===== src/rtl/lsu_pkg.sv =====
// Shared constants for the load/store access controller: width codes,
// FSM state encoding and byte-lane masks.
package lsu_pkg;

  localparam logic [2:0] F3_B  = 3'b000;
  localparam logic [2:0] F3_H  = 3'b001;
  localparam logic [2:0] F3_W  = 3'b010;
  localparam logic [2:0] F3_BU = 3'b100;
  localparam logic [2:0] F3_HU = 3'b101;

  localparam logic [1:0] ST_IDLE = 2'd0;
  localparam logic [1:0] ST_BUSY = 2'd1;
  localparam logic [1:0] ST_RESP = 2'd2;

  localparam logic [3:0] MASK_B0 = 4'b0001;
  localparam logic [3:0] MASK_B1 = 4'b0010;
  localparam logic [3:0] MASK_B2 = 4'b0100;
  localparam logic [3:0] MASK_B3 = 4'b1000;
  localparam logic [3:0] MASK_H0 = 4'b0011;
  localparam logic [3:0] MASK_H2 = 4'b1100;
  localparam logic [3:0] MASK_W  = 4'b1111;

endpackage


===== src/rtl/ram_w_data_align.sv =====
// Byte-lane placement and mask generation for a big-endian data RAM.
// Used for both the store data/mask and the load read mask.
module ram_w_data_align
  import lsu_pkg::*;
(
  input  logic        we,
  input  logic [2:0]  funct3,
  input  logic [1:0]  offset,
  input  logic [31:0] w_data,
  output logic [31:0] lane_data,
  output logic [3:0]  mask,
  output logic        illegal
);

  always_comb begin
    lane_data = '0;
    mask      = '0;
    illegal   = 1'b0;
    case (funct3)
      F3_B, F3_BU: begin
        illegal = we && (funct3 == F3_BU);
        case (offset)
          2'd0:    mask = MASK_B0;
          2'd1:    mask = MASK_B1;
          2'd2:    mask = MASK_B2;
          default: mask = MASK_B3;
        endcase
        lane_data = {24'b0, w_data[7:0]} << {offset, 3'b000};
      end
      F3_H, F3_HU: begin
        illegal = offset[0] || (we && (funct3 == F3_HU));
        // Big-endian: the high byte of the half lands in the lower-addressed lane.
        if (offset[1]) begin
          mask      = MASK_H2;
          lane_data = {w_data[7:0], w_data[15:8], 16'b0};
        end else begin
          mask      = MASK_H0;
          lane_data = {16'b0, w_data[7:0], w_data[15:8]};
        end
      end
      F3_W: begin
        illegal   = (offset != 2'b00);
        mask      = MASK_W;
        lane_data = {w_data[7:0], w_data[15:8], w_data[23:16], w_data[31:24]};
      end
      default: illegal = 1'b1;
    endcase
    if (illegal) begin
      mask      = '0;
      lane_data = '0;
    end
  end

endmodule


===== src/rtl/lsu_mem_ctrl.sv =====
// Load/store access controller: one req/ack RAM transaction per MEM-stage
// access, stalling the pipeline until the RESP cycle.
module lsu_mem_ctrl
  import lsu_pkg::*;
#(
  parameter int ADDR_W = 32
) (
  input  logic              clk,
  input  logic              rst,
  input  logic              lsu_valid_i,
  input  logic              lsu_we_i,
  input  logic [2:0]        lsu_funct3_i,
  input  logic [ADDR_W-1:0] lsu_addr_i,
  input  logic [31:0]       lsu_w_data_i,
  output logic              lsu_stall_o,
  output logic              lsu_done_o,
  output logic              lsu_misalign_o,
  output logic [31:0]       lsu_r_raw_o,
  output logic              ram_req_o,
  output logic              ram_we_o,
  output logic [ADDR_W-1:0] ram_addr_o,
  output logic [31:0]       ram_w_data_o,
  output logic [3:0]        ram_w_mask_o,
  input  logic              ram_ack_i,
  input  logic [31:0]       ram_r_data_i,
  output logic [3:0]        ram_r_mask_o,
  output logic              ram_r_sign_ext_o
);

  logic [1:0]  state;
  logic [31:0] lane_data;
  logic [3:0]  lane_mask;
  logic        illegal;

  ram_w_data_align u_align (
    .we        (lsu_we_i),
    .funct3    (lsu_funct3_i),
    .offset    (lsu_addr_i[1:0]),
    .w_data    (lsu_w_data_i),
    .lane_data (lane_data),
    .mask      (lane_mask),
    .illegal   (illegal)
  );

  assign lsu_stall_o = ((state == ST_IDLE) && lsu_valid_i) || (state == ST_BUSY);

  always_ff @(posedge clk or posedge rst) begin
    if (rst) begin
      state            <= ST_IDLE;
      lsu_done_o       <= 1'b0;
      lsu_misalign_o   <= 1'b0;
      lsu_r_raw_o      <= '0;
      ram_req_o        <= 1'b0;
      ram_we_o         <= 1'b0;
      ram_addr_o       <= '0;
      ram_w_data_o     <= '0;
      ram_w_mask_o     <= '0;
      ram_r_mask_o     <= '0;
      ram_r_sign_ext_o <= 1'b0;
    end else begin
      lsu_done_o     <= 1'b0;
      lsu_misalign_o <= 1'b0;
      case (state)
        ST_IDLE: begin
          if (lsu_valid_i) begin
            if (illegal) begin
              state          <= ST_RESP;
              lsu_done_o     <= 1'b1;
              lsu_misalign_o <= 1'b1;
            end else begin
              state            <= ST_BUSY;
              ram_req_o        <= 1'b1;
              ram_we_o         <= lsu_we_i;
              ram_addr_o       <= {lsu_addr_i[ADDR_W-1:2], 2'b00};
              ram_w_data_o     <= lsu_we_i ? lane_data : 32'b0;
              ram_w_mask_o     <= lsu_we_i ? lane_mask : 4'b0;
              ram_r_mask_o     <= lsu_we_i ? 4'b0 : lane_mask;
              ram_r_sign_ext_o <= !lsu_we_i &&
                                  ((lsu_funct3_i == F3_B) || (lsu_funct3_i == F3_H));
            end
          end
        end
        ST_BUSY: begin
          if (ram_ack_i) begin
            state        <= ST_RESP;
            lsu_done_o   <= 1'b1;
            ram_req_o    <= 1'b0;
            ram_we_o     <= 1'b0;
            ram_w_data_o <= '0;
            ram_w_mask_o <= '0;
            if (!ram_we_o) lsu_r_raw_o <= ram_r_data_i;
          end
        end
        ST_RESP: begin
          // Read mask/sign flag are consumed by the extender during RESP.
          state            <= ST_IDLE;
          ram_r_mask_o     <= '0;
          ram_r_sign_ext_o <= 1'b0;
        end
        default: state <= ST_IDLE;
      endcase
    end
  end

endmodule


===== config.mk =====
export PLATFORM = ihp-sg13g2
export DESIGN_NAME = lsu_mem_ctrl
export DESIGN_NICKNAME = d
export VERILOG_FILES = /design/src/rtl/lsu_pkg.sv /design/src/rtl/ram_w_data_align.sv /design/src/rtl/lsu_mem_ctrl.sv
export SDC_FILE = /design/constraint.sdc
export NUM_CORES = 1
export LEC_CHECK = 0
export ABC_AREA = 0
export BUFFER_PORTS_ARGS = -buffer_cell sg13g2_buf_2
export CAP_MARGIN = 10
export CORE_MARGIN = 22
export CORE_UTILIZATION = 40
export CTS_CLUSTER_DIAMETER = 40
export DETAILED_ROUTE_END_ITERATION = 12
export PLACE_DENSITY_LB_ADDON = 0.1
export SYNTH_ARGS = -nofsm -noshare
export SYNTH_HDL_FRONTEND = slang
export SYNTH_SLANG_ARGS = --single-unit

===== constraint.sdc =====
create_clock -name clk -period 3.6 [get_ports clk]
set_clock_uncertainty 0.2 [all_clocks]
set_input_delay 0.36 -clock clk [delete_from_list [all_inputs] [get_ports clk]]
set_output_delay 0.36 -clock clk [all_outputs]
set_load 0.01 [all_outputs]

===== ihp-sg13g2_excerpts/config.mk =====
# Excerpt of ihp-sg13g2/config.mk
# A value set with ?= is a default, which the design's own settings replace.
export DONT_USE_CELLS += \
sg13g2_lgcp_1 \
sg13g2_sighold \
sg13g2_slgcp_1 \
sg13g2_dfrbp_2
export MIN_ROUTING_LAYER    ?= Metal2
export MAX_ROUTING_LAYER    ?= Metal5

===== ihp-sg13g2_excerpts/tech.lef =====
# Excerpt of ihp-sg13g2/lef/sg13g2_tech.lef
LAYER Metal1
  TYPE ROUTING ;
  DIRECTION HORIZONTAL ;
  PITCH 0.42 ;
  WIDTH 0.16 ;
END Metal1
LAYER Metal2
  TYPE ROUTING ;
  DIRECTION VERTICAL ;
  PITCH 0.48 ;
  WIDTH 0.20 ;
END Metal2
LAYER Metal3
  TYPE ROUTING ;
  DIRECTION HORIZONTAL ;
  PITCH 0.42 ;
  WIDTH 0.20 ;
END Metal3
LAYER Metal4
  TYPE ROUTING ;
  DIRECTION VERTICAL ;
  PITCH 0.48 ;
  WIDTH 0.20 ;
END Metal4
LAYER Metal5
  TYPE ROUTING ;
  DIRECTION HORIZONTAL ;
  PITCH 0.42 ;
  WIDTH 0.20 ;
END Metal5
# Excerpt of ihp-sg13g2/lef/sg13g2_stdcell.lef
SITE CoreSite
  CLASS CORE ;
  SIZE 0.48 BY 3.78 ;
END CoreSite

===== ihp-sg13g2_excerpts/setRC.tcl =====
# Excerpt of ihp-sg13g2/setRC.tcl
# kohm/um and pF/um, for estimates until the routed wires are extracted.
set_layer_rc -layer Metal2 -resistance 2.53519E-03 -capacitance 1.69121E-04
set_layer_rc -layer Metal3 -resistance 1.54329E-03 -capacitance 1.82832E-04
set_layer_rc -layer Metal4 -resistance 6.31424E-04 -capacitance 1.66454E-04
set_layer_rc -layer Metal5 -resistance 6.84051E-04 -capacitance 8.57431E-05
set_wire_rc -signal -resistance 2.07259E-03 -capacitance 1.73072E-04
set_wire_rc -clock -resistance 2.48603E-03 -capacitance 1.44812E-04

===== ihp-sg13g2_excerpts/cells.lib =====
/* Parts of the Liberty data used for synthesis and timing (excerpt, values as in the source).
   Cells: for some kinds of gate, the type with the most total area after synthesis of run 1. It
   also covers part of the worst setup path after synthesis of run 1. Delay tables are given for
   some arcs of that path, cut to the rows and columns near its slews and loads. Where several
   tables fit an arc's edges, the slowest sets its delay; tables that set no delay on this path are
   left out. Further tables are examples, with their first few index points only. Everything else is
   left out. */
/* ihp-sg13g2/lib/sg13g2_stdcell_typ_1p20V_25C.lib */
library (sg13g2_stdcell_typ_1p20V_25C) {
  delay_model : table_lookup;
  capacitive_load_unit (1,pf);
  leakage_power_unit : "1pW";
  time_unit : "1ns";
  voltage_unit : "1V";
  input_threshold_pct_fall : 50;
  input_threshold_pct_rise : 50;
  nom_temperature : 25;
  nom_voltage : 1.2;
  output_threshold_pct_fall : 50;
  output_threshold_pct_rise : 50;
  slew_lower_threshold_pct_fall : 20;
  slew_lower_threshold_pct_rise : 20;
  slew_upper_threshold_pct_fall : 80;
  slew_upper_threshold_pct_rise : 80;
  operating_conditions (sg13g2_stdcell_typ_1p20V_25C) {
    process : 1;
    temperature : 25;
    voltage : 1.2;
  }
  lu_table_template (TIMING_DELAY_7x7ds1) {
    variable_1 : input_net_transition;
    variable_2 : total_output_net_capacitance;
  }
  power_lut_template (passive_POWER_7x1ds1) {
    variable_1 : input_transition_time;
  }
  cell (sg13g2_a221oi_1) {
    area : 14.5152;
    pin (Y) {
      direction : "output";
      function : "!((A1*A2)+(B1*B2)+C1)";
      timing () {
        related_pin : "A2";
        timing_sense : negative_unate;
        timing_type : combinational;
        when : "(A1 * B1 * !B2 * !C1)";
        cell_rise (TIMING_DELAY_7x7ds1) {
          index_1 ("0.0186, 0.0966");
          index_2 ("0.001, 0.0234, 0.039");
          values ( \
            "0.118621, 0.318279, 0.455509", \
            "0.148888, 0.349803, 0.48724" \
          );
        }
      }
    }
    pin (A1) {
      direction : "input";
      capacitance : 0.00296655;
    }
    pin (A2) {
      direction : "input";
      capacitance : 0.00300247;
    }
    pin (B1) {
      direction : "input";
      capacitance : 0.00292453;
    }
    pin (B2) {
      direction : "input";
      capacitance : 0.00302059;
    }
    pin (C1) {
      direction : "input";
      capacitance : 0.0028559;
    }
  }
  cell (sg13g2_buf_4) {
    area : 14.5152;
    pin (X) {
      direction : "output";
      function : "A";
      timing () {
        related_pin : "A";
        timing_sense : positive_unate;
        timing_type : combinational;
        cell_fall (TIMING_DELAY_7x7ds1) {
          index_1 ("0.0186, 0.0966");
          index_2 ("0.001, 0.0936");
          values ( \
            "0.0624446, 0.126646", \
            "0.0998451, 0.165055" \
          );
        }
      }
    }
    pin (A) {
      direction : "input";
      capacitance : 0.00370215;
    }
  }
  cell (sg13g2_dfrbpq_1) {
    area : 48.9888;
    cell_leakage_power : 510.516;
    pin (Q) {
      direction : "output";
      function : "IQ";
    }
    pin (CLK) {
      direction : "input";
      capacitance : 0.00276968;
      internal_power () {
        rise_power (passive_POWER_7x1ds1) {
          index_1 ("0.0186, 0.0966");
          values ( \
            "0.0110468, 0.0106605" \
          );
        }
      }
    }
    pin (D) {
      direction : "input";
      capacitance : 0.00141962;
    }
    pin (RESET_B) {
      direction : "input";
      capacitance : 0.00508666;
    }
    ff (IQ,IQN) {
      clear : "RESET_B'";
      clocked_on : "CLK";
      next_state : "D";
    }
  }
  cell (sg13g2_mux2_1) {
    area : 18.144;
    cell_leakage_power : 246.339;
    pin (X) {
      direction : "output";
      function : "(!S*A0)+(S*A1)";
      timing () {
        related_pin : "S";
        timing_sense : negative_unate;
        timing_type : combinational;
        when : "(A0 * !A1)";
        cell_fall (TIMING_DELAY_7x7ds1) {
          index_1 ("0.0186, 0.0966");
          index_2 ("0.001, 0.0234, 0.039");
          values ( \
            "0.138607, 0.204684, 0.240811", \
            "0.171992, 0.237997, 0.274246" \
          );
        }
      }
    }
    pin (A0) {
      direction : "input";
      capacitance : 0.00278055;
    }
    pin (A1) {
      direction : "input";
      capacitance : 0.00288461;
    }
    pin (S) {
      direction : "input";
      capacitance : 0.00505031;
    }
  }
  cell (sg13g2_nand3_1) {
    area : 9.072;
    pin (Y) {
      direction : "output";
      function : "!(A*B*C)";
      timing () {
        related_pin : "B";
        timing_sense : negative_unate;
        timing_type : combinational;
        cell_rise (TIMING_DELAY_7x7ds1) {
          index_1 ("0.0186, 0.0966");
          index_2 ("0.001, 0.0234");
          values ( \
            "0.0295372, 0.0930953", \
            "0.057047, 0.136423" \
          );
        }
        cell_fall (TIMING_DELAY_7x7ds1) {
          index_1 ("0.174, 0.3294, 0.6408");
          index_2 ("0.001, 0.0234");
          values ( \
            "0.0964369, 0.254611", \
            "0.119542, 0.308527", \
            "0.151558, 0.395689" \
          );
        }
      }
    }
    pin (A) {
      direction : "input";
      capacitance : 0.00287977;
    }
    pin (B) {
      direction : "input";
      capacitance : 0.00300949;
    }
    pin (C) {
      direction : "input";
      capacitance : 0.00297917;
    }
  }
  cell (sg13g2_o21ai_1) {
    area : 9.072;
    cell_leakage_power : 126.64;
    pin (Y) {
      direction : "output";
      function : "!((A1+A2)*B1)";
    }
    pin (A1) {
      direction : "input";
      capacitance : 0.00337155;
    }
    pin (A2) {
      direction : "input";
      capacitance : 0.0033406;
    }
    pin (B1) {
      direction : "input";
      capacitance : 0.00320963;
    }
  }
}

* Yosys cells after proc, flatten, opt, wreduce, memory -nomap -nowiden
Index checks and enable logic that the tools add are counted. Widths: inputs -> output; s select.
Word-level totals: flip-flop bits (word level) 109, input port bits 104, output and inout port bits 110
Cells by class: equal/unequal tests 11, shifts and indexed selects 1, mux-type cells 39, bitwise gates (word level) 2, reductions and logical operators 21
Operator list (number):
- $mux 32 | 5
- $pmux 32 s3 | 1
- $pmux 32 s2 | 1
- $mux 4 | 8
- $shl 8x5->32 | 1
- $pmux 4 s3 | 2
- $pmux 4 s2 | 2
- $mux 1 | 11
- $reduce_and 3->1 | 3
- $pmux 1 s2 | 4
- $eq 3x3->1 const B | 2
- $mux 2 | 3
- $ne 2x2->1 const B | 3
- $reduce_bool 2->1 | 3
- $eq 2x1->1 const B | 2
- $eq 2x2->1 const B | 2
- $logic_and 1x1->1 | 4
- $logic_not 2->1 | 2
- $pmux 2 s2 | 1
- $reduce_and 4->1 | 1
- $reduce_or 2->1 | 2
- $eq 3x1->1 const B | 1
- $eq 3x2->1 const B | 1
- $logic_not 3->1 | 1
- other kinds (5) | 8

* Longest topological paths before layout
Gate-level depths: netlist of run 1.
depth after elaboration 7, gate-level depth with buffers 7

* Hierarchy
A second synthesis of run 1 with hierarchy kept.
Second synthesis, totals: cell total of the unflattened synthesis 488, area, all modules 9780.7 µm²
Modules (own cells, without submodules):
- lsu_mem_ctrl | times used 1, cells each 335, area each 8377.0 µm², sequential area each 5339.8 µm²
- ram_w_data_align | times used 1, cells each 153, area each 1403.6 µm², sequential area each 0.0 µm²

* Least setup slack after synthesis of run 1
No wires, ideal clock.
path type input to register, start point input port lsu_funct3_i[2], end point register ram_w_data_o[14], library setup time 122 ps, arrival time 1136 ps, required time 3278 ps, path slack 2142 ps, stages on the path 6, buffers on the path 2, cell sequence a221oi_1 -> nand3_1 -> buf_4 -> nand3_1 -> buf_8 -> mux2_1
Between the ends: cells in the longest elaborated chain, start to end 7, elaborated cells between the ends (all ways) 18
RTL lines:
- start: declaration | line lsu_mem_ctrl.sv:12 | input logic [2:0] lsu_funct3_i,
- $eq 3x1->1, or another cell as far along | line ram_w_data_align.sv:19 | case (funct3)
- $reduce_or 2->1 | line ram_w_data_align.sv:19
- $pmux 32 s3 | line ram_w_data_align.sv:19
- $mux 32 | line lsu_mem_ctrl.sv:75 | ram_w_data_o <= lsu_we_i ? lane_data : 32'b0;
- $mux 32 | line lsu_mem_ctrl.sv:66 | if (illegal) begin
- $mux 32 | line lsu_mem_ctrl.sv:65 | if (lsu_valid_i) begin
- $pmux 32 s2 | line lsu_mem_ctrl.sv:63 | case (state)
- end signal: assignment | line lsu_mem_ctrl.sv:75
- end: declaration | line lsu_mem_ctrl.sv:22 | output logic [31:0] ram_w_data_o,
Several ways; a longest one is shown, not always the timed one. The select of a mux whose other input is x is not followed. A chain may end at the register's enable or synchronous reset.

* Worst setup path after layout of run 1
start point input port lsu_funct3_i[0], end point register ram_w_data_o[30]
The elaborated chain is that of the path after synthesis.

* Use of the excerpt's cells after synthesis of run 1
Cells by type:
- dfrbpq_1 | number 109, total area 5339.8 µm²
- mux2_1 | number 87, total area 1578.5 µm²
- o21ai_1 | number 32, total area 290.3 µm²
- nand3_1 | number 19, total area 172.4 µm²
- buf_4 | number 4, total area 58.1 µm²
- a221oi_1 | number 1, total area 14.5 µm²
- other types (21) | number 154, total area 1474.4 µm²
- total | number 406, total area 8927.9 µm²

* Cell delays on the worst setup path before layout of run 1
No wires, ideal clock.
Launch: path type input to register, input arrival 0.3600 ns
Arc by arc:
- a221oi_1 | pins A2 to Y, transitions fall to rise, input transition 0.0000 ns, fanout 3, load capacitance 0.0090 pF, arc delay 0.1829 ns, arrival at the output 0.5429 ns
- nand3_1 | pins B to Y, transitions rise to fall, input transition 0.1805 ns, fanout 1, load capacitance 0.0036 pF, arc delay 0.1155 ns, arrival at the output 0.6585 ns
- buf_4 | pins A to X, transitions fall to fall, input transition 0.0739 ns, fanout 10, load capacitance 0.0280 pF, arc delay 0.1079 ns, arrival at the output 0.7664 ns
- nand3_1 | pins B to Y, transitions fall to rise, input transition 0.0376 ns, fanout 3, load capacitance 0.0225 pF, arc delay 0.1010 ns, arrival at the output 0.8674 ns
- buf_8 | pins A to X, transitions rise to rise, input transition 0.1122 ns, fanout 10, load capacitance 0.0510 pF, arc delay 0.1186 ns, arrival at the output 0.9860 ns
- mux2_1 | pins S to X, transitions rise to fall, input transition 0.0422 ns, fanout 1, load capacitance 0.0014 pF, arc delay 0.1500 ns, arrival at the output 1.1360 ns
End of the path: arrival time 1.1360 ns, required time 3.2781 ns, path slack 2.1421 ns

==> results of run 1 <==
==> through the flow <==
| stage | setup slack [ns] | utilization (%) | hold WS, ns |
|---|---|---|---|
| floorplan | 0.960 | - | 0.0953 |
| global placement | 1.33 | 49.3 | 0.0813 |
| detailed placement | 1.22 | 49.3 | 0.0847 |
| CTS | 1.54 | 52.7 | 0.00726 |
| global route | 1.35 | 54.6 | -0.0000858 |
| finish | 1.56 | 54.6 | 0.0258 |
==> cells in the mapped netlist (2+ instances only) <==
| master | count |
|---|---|
| nand2_1 | 11 |
| nand2b_1 | 4 |
| o21ai_1 | 32 |
| buf_8 | 6 |
| mux2_1 | 87 |
| nor4_2 | 4 |
| buf_1 | 14 |
| a21oi_1 | 10 |
| buf_4 | 4 |
| nor2_1 | 11 |
| nand4_1 | 17 |
| nor3_1 | 17 |
| or2_1 | 3 |
| nor2_2 | 2 |
| buf_2 | 7 |
| nand3_1 | 19 |
| a22oi_1 | 19 |
| dfrbpq_1 | 109 |
| inv_1 | 22 |
==> flip-flops by register name, summed over array words and instances, names as in the netlist <==
name	flops
ram_req_o	1
ram_r_mask_o	4
lsu_misalign_o	1
state	2
lsu_r_raw_o	32
ram_addr_o	30
ram_we_o	1
ram_w_data_o	32
ram_r_sign_ext_o	1
lsu_done_o	1
ram_w_mask_o	4
==> logic make-up after synthesis <==
group           synth area share [%]
flops                           59.8
buf+inv                         5.43
mux                             17.7
simple gates                    10.1
other cells                   0.0813
compound gates                  6.90
==> worst max-delay path: stages <==
cell and delay [ns]:
buf_2 0.10, a221oi_1 0.24, nand3_1 0.31, nand3_1 0.31, buf_1 0.24, buf_1 0.24
mux2_1 0.21
==> routing by layer <==
layer	wire length (um)	up-vias	global-route usage, %	share of wire [%]
Metal5	2	-	0	0.0090
Metal4	379	2	0	1.7
Metal3	10500	59	13.2	47
Metal2	11500	1863	18.5	51
Metal1	-	2093	-	-
==> report_power, final <==
group          internal (uW)  switching, uW
Combinational            444            363
Clock                    668            341
Sequential              2150            123
Total                   3270            827
==> area by class of cell <==
type                       instances  area, um^2
tie                                2        14.5
clock buffer                      17         749
sequential                       109        5340
multi-input combinational        243        3100
clock inverter                     3        16.3
timing repair buffer             285        2680
fill                            1179        9990
inverter                          22         120
==> worst paths after layout <==
kind | startpoint | to | slack (ns) | cells after the start
setup / recovery | lsu_funct3_i[0] | ram_w_data_o[30] | 1.56 | 7
hold reg to reg | ram_w_data_o[23] | ram_w_data_o[23] | 0.09 | 2
hold / removal | ram_ack_i | state[0] | 0.03 | 2
min in group asynchronous | rst | ram_addr_o[10] | 0.16 | 2
setup reg to reg | state[0] | ram_w_data_o[30] | 1.62 | 7
max in group asynchronous | rst | lsu_r_raw_o[14] | 2.13 | 6
==> flow_summary.json, run 1 <==
{
  "yosysSeqAreaShare_pct": 59.8,
  "hold_class": "in2reg",
  "cts_root_buf": "buf_8",
  "hold_viol_final": 0,
  "leakage_uw": 0.716,
  "holdBufCountCts": 0,
  "tns_ns": 0,
  "post-route-min-period_ns": 2.04,
  "std_cell_rows": 39,
  "num-nets-final": 784,
  "rsz0062_at_grt": "no",
  "cts_buffers": 17,
  "worst_ep_arrival_time_ns": 2.02,
  "drcViolationCount": 0,
  "vdd_ir_drop_max_uv": 4110,
  "drv_fanout": 1,
  "grt_max_degree": 17,
  "start_util_pct": 40.6,
  "drive_gt1_share_pct": 34.8,
  "htree_num_levels": 4,
  "grt_pass1_vias": 4283,
  "insertion_delay_ns": 0.29,
  "cts_buffer_depth": 2,
  "cts_setup_buffers": 0,
  "period_share_pct": 56.8,
  "maxSlewViolCount": 0,
  "violations": "fanout limit",
  "setup_viol": 0,
  "setup.worst_path.start_class": "primary input",
  "grt_use_total_pct": 7.76,
  "outcome": "complete, but fails checks",
  "die_x_um": 193,
  "power.density_mw_per_mm2": 341,
  "critPathMaxFanout": 8,
  "worstPathRequired_ns": 3.58,
  "io_buffers": 211,
  "layout.cells.most_common": "buf_2",
  "dp.cells": 636,
  "tap_cells": 0,
  "dpl_cell_area_mm2": 0.0108,
  "final_cells": 681,
  "layout_common_cells": "211 x buf_2, 109 x dfrbpq_1, 87 x mux2_1",
  "cts.sinks": 109,
  "dr.first_iter.drc_count": 172,
  "diodes": 0,
  "antenna_found_initial": 0,
  "finalWirelength_um": 22300,
  "ys.flop_type": "dfrbpq_1",
  "ant_nets": 0,
  "ys_warn_count": 1,
  "ys_types": 27,
  "endpoint_kind": "register",
  "design_power_total_uw": 4090,
  "ys_ff_latch": 109,
  "dp_hpwl_um": 18300,
  "synth_area_per_cell_um2": 22.0,
  "die_h_um": 193,
  "grt_pass1_wl_um": 31300,
  "gr-total-overflow": 0,
  "io_pins": 214,
  "cts_tree": "done",
  "die-area_mm2": 0.0374,
  "core-area_mm2": 0.0220,
  "synth_top_area_share_pct": 59.8,
  "yosysTopAreaCell": "dfrbpq_1",
  "post_cts_resized": 0,
  "path_class": "in2reg",
  "avgViaCountPerCell": 5.90,
  "place.gp.congestion": 0.569,
  "max-slew-margin-rel_pct": 81.9,
  "mappedNetlistArea_mm2": 0.00893,
  "max_freq_mhz": 489,
  "worst-slew-pin-transition_ns": 0.453,
  "syn_inst": 406,
  "clk_pin_slew_ns": 0.03,
  "max-cap-violations": 0,
  "num_vias": 4017,
  "synthToLayoutAreaGrowth_pct": 34.6,
  "yosys-top-cells-area": "dfrbpq_1 60%, mux2_1 18%, o21ai_1 3.3%, a22oi_1 2.3%, nand4_1 2.1%",
  "routedWlPerCell_um": 32.8,
  "finish.instance_area_mm2": 0.0120,
  "drt-pass1-iter-count": 4
}
Note: power is estimated with default switching activity, not from simulation.
==> inputs of run 2 (changes only) <==
- ABC_AREA: 0 -> 1
- clock period: 3.6 -> 1.9 ns (I/O delays scaled with it)
==> run 2 against run 1 <==
  * The run still ends with fanout limit unresolved
  * Routed wire length rose by 14%
  * Worst setup slack lost 1.4 ns
  * Sequential power up 88%
  * Combinational power grew 100%
  * Die area grew 5.4%
  * Cell count increased by 37%
  * Sequential cell count did not move
  * Non-clock buffer count is 93 higher
  * Register-to-register slack worse by 1.5 ns
  * Largest cell class unchanged
==> flow_summary.json, run 2 <==
{
  "hold_class": "in2reg",
  "avgViaCountPerCell": 5.31,
  "tns_ns": 0,
  "max_freq_mhz": 572,
  "io_buffers": 211,
  "htree_num_levels": 4,
  "tap_cells": 0,
  "io_pins": 214,
  "hold_viol_final": 0,
  "ant_nets": 0,
  "synthToLayoutAreaGrowth_pct": 44.0,
  "hold_depth": 5,
  "cts.sinks": 109,
  "cts_buffers": 17,
  "setup.worst_path.start_class": "register",
  "grt_max_degree": 17,
  "std_cell_rows": 40,
  "synth_common_cells": "156 x nand2_1, 109 x dfrbpq_1, 70 x nand3_1",
  "grt_use_total_pct": 8.63,
  "syn_inst": 569,
  "hold_path_end": "ram_w_data_o[14]",
  "critical_path.slowest_cell": "dlygate4sd3_1",
  "synth.most_common_cell": "nand2_1",
  "largestRegisters": "lsu_r_raw_o x32, ram_w_data_o x32, ram_addr_o x30",
  "drt-metal2-wl_um": 13800,
  "cts_root_buf": "buf_8",
  "mappedNetlistArea_mm2": 0.00955,
  "synth_area_per_cell_um2": 16.8,
  "drt-pass1-iter-count": 4,
  "diodes": 0,
  "crit_chain": "inv_1, nand2_1, nand2_1, buf_2, buf_1, a21oi_1, dlygate4sd3_1, nand3_1, nand2_1",
  "insertion_delay_ns": 0.30,
  "reg2reg_from": "state[1]",
  "cts_tree": "done",
  "reg2regPathDepth": 9,
  "violations": "fanout limit",
  "dpl_cell_area_mm2": 0.0114,
  "dr.first_iter.drc_count": 207,
  "grt_pass1_vias": 5421,
  "wl_metal4_um": 403,
  "path_buf_inv": 4,
  "worstPathRequired_ns": 1.88,
  "gr-total-overflow": 0,
  "ys_warn_count": 1,
  "finish.instance_area_mm2": 0.0138,
  "die_x_um": 199,
  "min_from": "lsu_w_data_i[22]",
  "cp_common_cell": "nand2_1",
  "outcome": "complete, but fails checks",
  "maxSlewViolCount": 0,
  "ys_ff_latch": 109,
  "synth_top_area_share_pct": 55.9,
  "layout_common_cells": "220 x buf_2, 156 x nand2_1, 109 x dfrbpq_1",
  "max-slew-margin-rel_pct": 89.6,
  "setup_viol": 0,
  "vdd_ir_drop_max_uv": 5720,
  "die-area_mm2": 0.0394,
  "start_util_pct": 41.0,
  "worst-slew-pin-transition_ns": 0.261,
  "max_stage_delay_ns": 0.38,
  "drive_gt1_share_pct": 26.9,
  "dp.cells": 815,
  "worst_ep_arrival_time_ns": 1.73,
  "ys.flop_type": "dfrbpq_1",
  "cts_buffer_depth": 2,
  "grt_pass1_wl_um": 38100,
  "r2r_slack_ns": 0.15,
  "rr_endpoint": "ram_w_data_o[20]",
  "power.density_mw_per_mm2": 568,
  "place.gp.congestion": 0.580,
  "dp_hpwl_um": 20100,
  "num_vias": 4940,
  "drcViolationCount": 0,
  "routedWlPerCell_um": 27.3,
  "layout.cells.most_common": "buf_2",
  "die_h_um": 199,
  "clk_pin_slew_ns": 0.03,
  "startpoint": "state[1]",
  "endpoint_kind": "register",
  "routed-wl-metal3_um": 11200,
  "routed.top_layer": "Metal4",
  "critPathMaxFanout": 8,
  "ys_types": 21,
  "finalWirelength_um": 25400,
  "period_share_pct": 92.1,
  "cp_top_family": "buffers and inverters",
  "yosysSeqAreaShare_pct": 55.9,
  "final_cells": 931,
  "yosys-top-cells-area": "dfrbpq_1 56%, nand2_1 12%, nand3_1 6.6%, mux2_1 6.1%, buf_8 3.7%",
  "post-route-min-period_ns": 1.75,
  "core-area_mm2": 0.0233,
  "drv_fanout": 1,
  "cts_setup_buffers": 0,
  "yosysTopAreaCell": "dfrbpq_1",
  "max-cap-violations": 0,
  "leakage_uw": 0.705,
  "antenna_found_initial": 0,
  "rsz0062_at_grt": "no",
  "path_class": "reg2reg",
  "num-nets-final": 1034
}
[run 2: cell types whose count changed after synthesis, moves of 19 or more]
| cell | change |
|---|---|
| nand2_1 | +145 |
| mux2_1 | -55 |
| nand3_1 | +51 |
| inv_1 | +26 |
| nor2_1 | +26 |
| a22oi_1 | -19 |
[run 2: what timing repair did]
item,CTS,global route
gates resized for setup,0,0
endpoints found under the hold margin,89,0
hold buffers,96,0
[run 2: how the worst max path moves through the flow]
| stage | end | slack (ns) | cells past startpoint |
|---|---|---|---|
| after floorplan | lsu_done_o | 0.35 | 1 |
| after global placement | ram_addr_o[24] | 0.38 | 10 |
| after detailed placement | ram_addr_o[20] | 0.33 | 10 |
| after CTS | ram_w_data_o[20] | 0.16 | 9 |
| after global routing | ram_w_data_o[20] | 0.01 | 9 |
| final | ram_w_data_o[20] | 0.15 | 9 |
[run 2: per-stage QoR]
stage / total power [uW] / setup slack [ns] / util, % / hold slack, ns
after floorplan: 5040 / 0.348 / - / 0.0716
after global placement: 5800 / 0.377 / 49.0 / 0.0764
after detailed placement: 5830 / 0.332 / 49.0 / 0.0808
after CTS: 7880 / 0.162 / 59.0 / 0.00151
after global routing: 8150 / 0.0101 / 59.0 / 0.0125
final: 7810 / 0.151 / 59.0 / 0.00774
[run 2: layout make-up]
cell class / count / area (um^2)
fill: 1239 / 9540
sequential: 109 / 5340
timing repair buffer: 378 / 4010
multi-input combinational: 373 / 3350
clock buffer: 17 / 749
inverter: 49 / 270
clock inverter: 3 / 16.3
tie: 2 / 14.5
[run 2: power breakdown]
group	switching, uW	internal, uW
clock	641	1270
sequential	233	4050
combinational	801	821
total	1670	6140
[run 2: cells by family (layout without fill, tap and decap cells)]
family | Yosys count | in the layout | share of synthesized area (%)
AND/OR/NAND/NOR | 286 | 286 | 23.8
AO/OA/AOI/OAI | 55 | 55 | 5.26
buffers and inverters | 86 | 447 | 8.94
other | 1 | 2 | 0.0760
multiplexers | 32 | 32 | 6.08
flip-flops | 109 | 109 | 55.9
[run 2: worst register-to-register path, delay by kind of cell, from the launching register on]
kind	cells	stage delay [ns]
AOI/OAI and AO/OA	1	0.09
buffers and inverters	4	0.76
DFF	1	0.18
and+or+nand+nor	4	0.41
[run 2: routing by layer]
metal	track usage [%]	vias to the layer above
Metal2	21.9	2224
Metal5	0	-
Metal3	13.6	79
Metal1	-	2637
Metal4	0	0
==> inputs of run 3 (changes only) <==
- ABC_AREA: 1 -> default
- CTS_BUF_LIST: default -> sg13g2_buf_16
==> run 3 against run 2 <==
  * The flow still finishes with violations (fanout limit)
  * Sequential power up 1%
  * Cell count fell by 21%
  * Die area decreased by 5.1%
  * Sequential cell count stayed put
  * Clock power barely moved
  * Count of clock-buffer cells in the layout did not move
  * Hold slack improved by 0.0089 ns
==> flow_summary.json, run 3 (same netlist as run 1, synthesis figures left out) <==
{
  "vdd_ir_drop_max_uv": 10900,
  "num_vias": 4162,
  "drv_fanout": 1,
  "worst-slew-pin-transition_ns": 0.567,
  "critical_path.slowest_cell": "nand3_1",
  "critPathMaxFanout": 8,
  "synthToLayoutAreaGrowth_pct": 43.5,
  "avgViaCountPerCell": 5.69,
  "hold_viol_final": 0,
  "core-area_mm2": 0.0220,
  "drive_gt1_share_pct": 33.1,
  "drt-pass1-iter-count": 4,
  "io_pins": 214,
  "violations": "fanout limit",
  "htree_num_levels": 4,
  "dp_hpwl_um": 18600,
  "outcome": "complete, but fails checks",
  "reg2reg_from": "state[0]",
  "grt_pass1_vias": 4603,
  "layout_common_cells": "213 x buf_2, 109 x dfrbpq_1, 87 x mux2_1",
  "std_cell_rows": 39,
  "grt.metal3_usage_pct": 13.3,
  "grt_use_total_pct": 8.25,
  "worst_ep_arrival_time_ns": 1.56,
  "layout.cells.most_common": "buf_2",
  "grt_util_metal2_pct": 20.5,
  "cts.sinks": 109,
  "cts_buffers": 17,
  "leakage_uw": 0.680,
  "max_stage_delay_ns": 0.48,
  "final_cells": 731,
  "grt_max_degree": 17,
  "die_x_um": 193,
  "worstPathRequired_ns": 1.79,
  "drcViolationCount": 0,
  "num-nets-final": 834,
  "min_from": "lsu_w_data_i[27]",
  "clk_pin_slew_ns": 0.03,
  "path_buf_inv": 3,
  "metal4_usage_pct": 0.134,
  "endpoint_kind": "register",
  "place.gp.congestion": 0.562,
  "tns_ns": 0,
  "largestRegisters": "lsu_r_raw_o x32, ram_w_data_o x32, ram_addr_o x30",
  "period_share_pct": 87.6,
  "power.density_mw_per_mm2": 615,
  "startpoint": "ram_ack_i",
  "finalWirelength_um": 23600,
  "cts_tree": "done",
  "tap_cells": 0,
  "crit_chain": "dlygate4sd3_1, buf_2, nand2_2, nand3_1, buf_8, mux2_1",
  "die-area_mm2": 0.0374,
  "dr.first_iter.drc_count": 224,
  "post-route-min-period_ns": 1.66,
  "holdBufCountCts": 65,
  "path_class": "in2reg",
  "dp.cells": 645,
  "max-slew-margin-rel_pct": 77.4,
  "insertion_delay_ns": 0.21,
  "routedWlPerCell_um": 32.3,
  "rsz0062_at_grt": "no",
  "hold_class": "in2reg",
  "grt_pass1_wl_um": 33900,
  "antenna_found_initial": 0,
  "cts_setup_buffers": 0,
  "dpl_cell_area_mm2": 0.0109,
  "ant_nets": 0,
  "design_power_total_uw": 7880,
  "setup_viol": 0,
  "start_util_pct": 40.6,
  "gr-total-overflow": 0,
  "post_cts_resized": 0,
  "max-cap-violations": 0,
  "cts_buffer_depth": 2,
  "setup.worst_path.start_class": "primary input",
  "cts_root_buf": "buf_16",
  "io_buffers": 211,
  "diodes": 0,
  "top_usage_layer": "Metal2",
  "die_h_um": 193,
  "max_freq_mhz": 601,
  "cp_top_family": "buffers and inverters",
  "finish.instance_area_mm2": 0.0128,
  "maxSlewViolCount": 0
}
[run 3: where the power goes]
part | switching, uW | internal, uW | total [uW]
combinational | 709 | 899 | 1610
clock | 649 | 1300 | 1940
sequential | 241 | 4090 | 4330
[run 3: through the flow]
stage,setup WS [ns],hold WS [ns],utilization (%)
after floorplan,0.348,0.0711,-
after global placement,0.261,0.0811,49.7
after detailed placement,0.232,0.0823,49.7
after CTS,0.212,0.000270,58.1
after global routing,0.137,0.0235,58.2
final,0.236,0.0167,58.2
[run 3: final timing paths]
check	slack (ns)	cells after the start	to
worst max-delay path	0.24	6	ram_w_data_o[26]
worst min-delay path	0.02	3	ram_w_data_o[3]
worst max register to register	0.26	5	lsu_r_raw_o[28]
worst min register to register	0.09	2	ram_w_data_o[0]
max in group asynchronous	0.92	4	ram_w_data_o[5]
min in group asynchronous	0.05	2	ram_addr_o[13]
[run 3: layout make-up]
| class | instances | area (um^2) |
|---|---|---|
| multi-input cells | 243 | 3100 |
| clock buffers | 17 | 771 |
| clock inverters | 3 | 16.3 |
| inverters | 22 | 122 |
| repair buffers | 335 | 3450 |
| fillers | 1146 | 9200 |
| flip-flops and latches | 109 | 5340 |
| tie cells | 2 | 14.5 |
[run 3: layer usage]
layer,part of all wire [%],wire length [um]
Metal5,0,0
Metal4,1.4,325
Metal3,46,10800
Metal2,53,12500
[run 3: tightest hold or removal path, delay by kind of cell]
family	cells	cell delay (ns)
compound gates	2	0.15
buf+inv	1	0.06
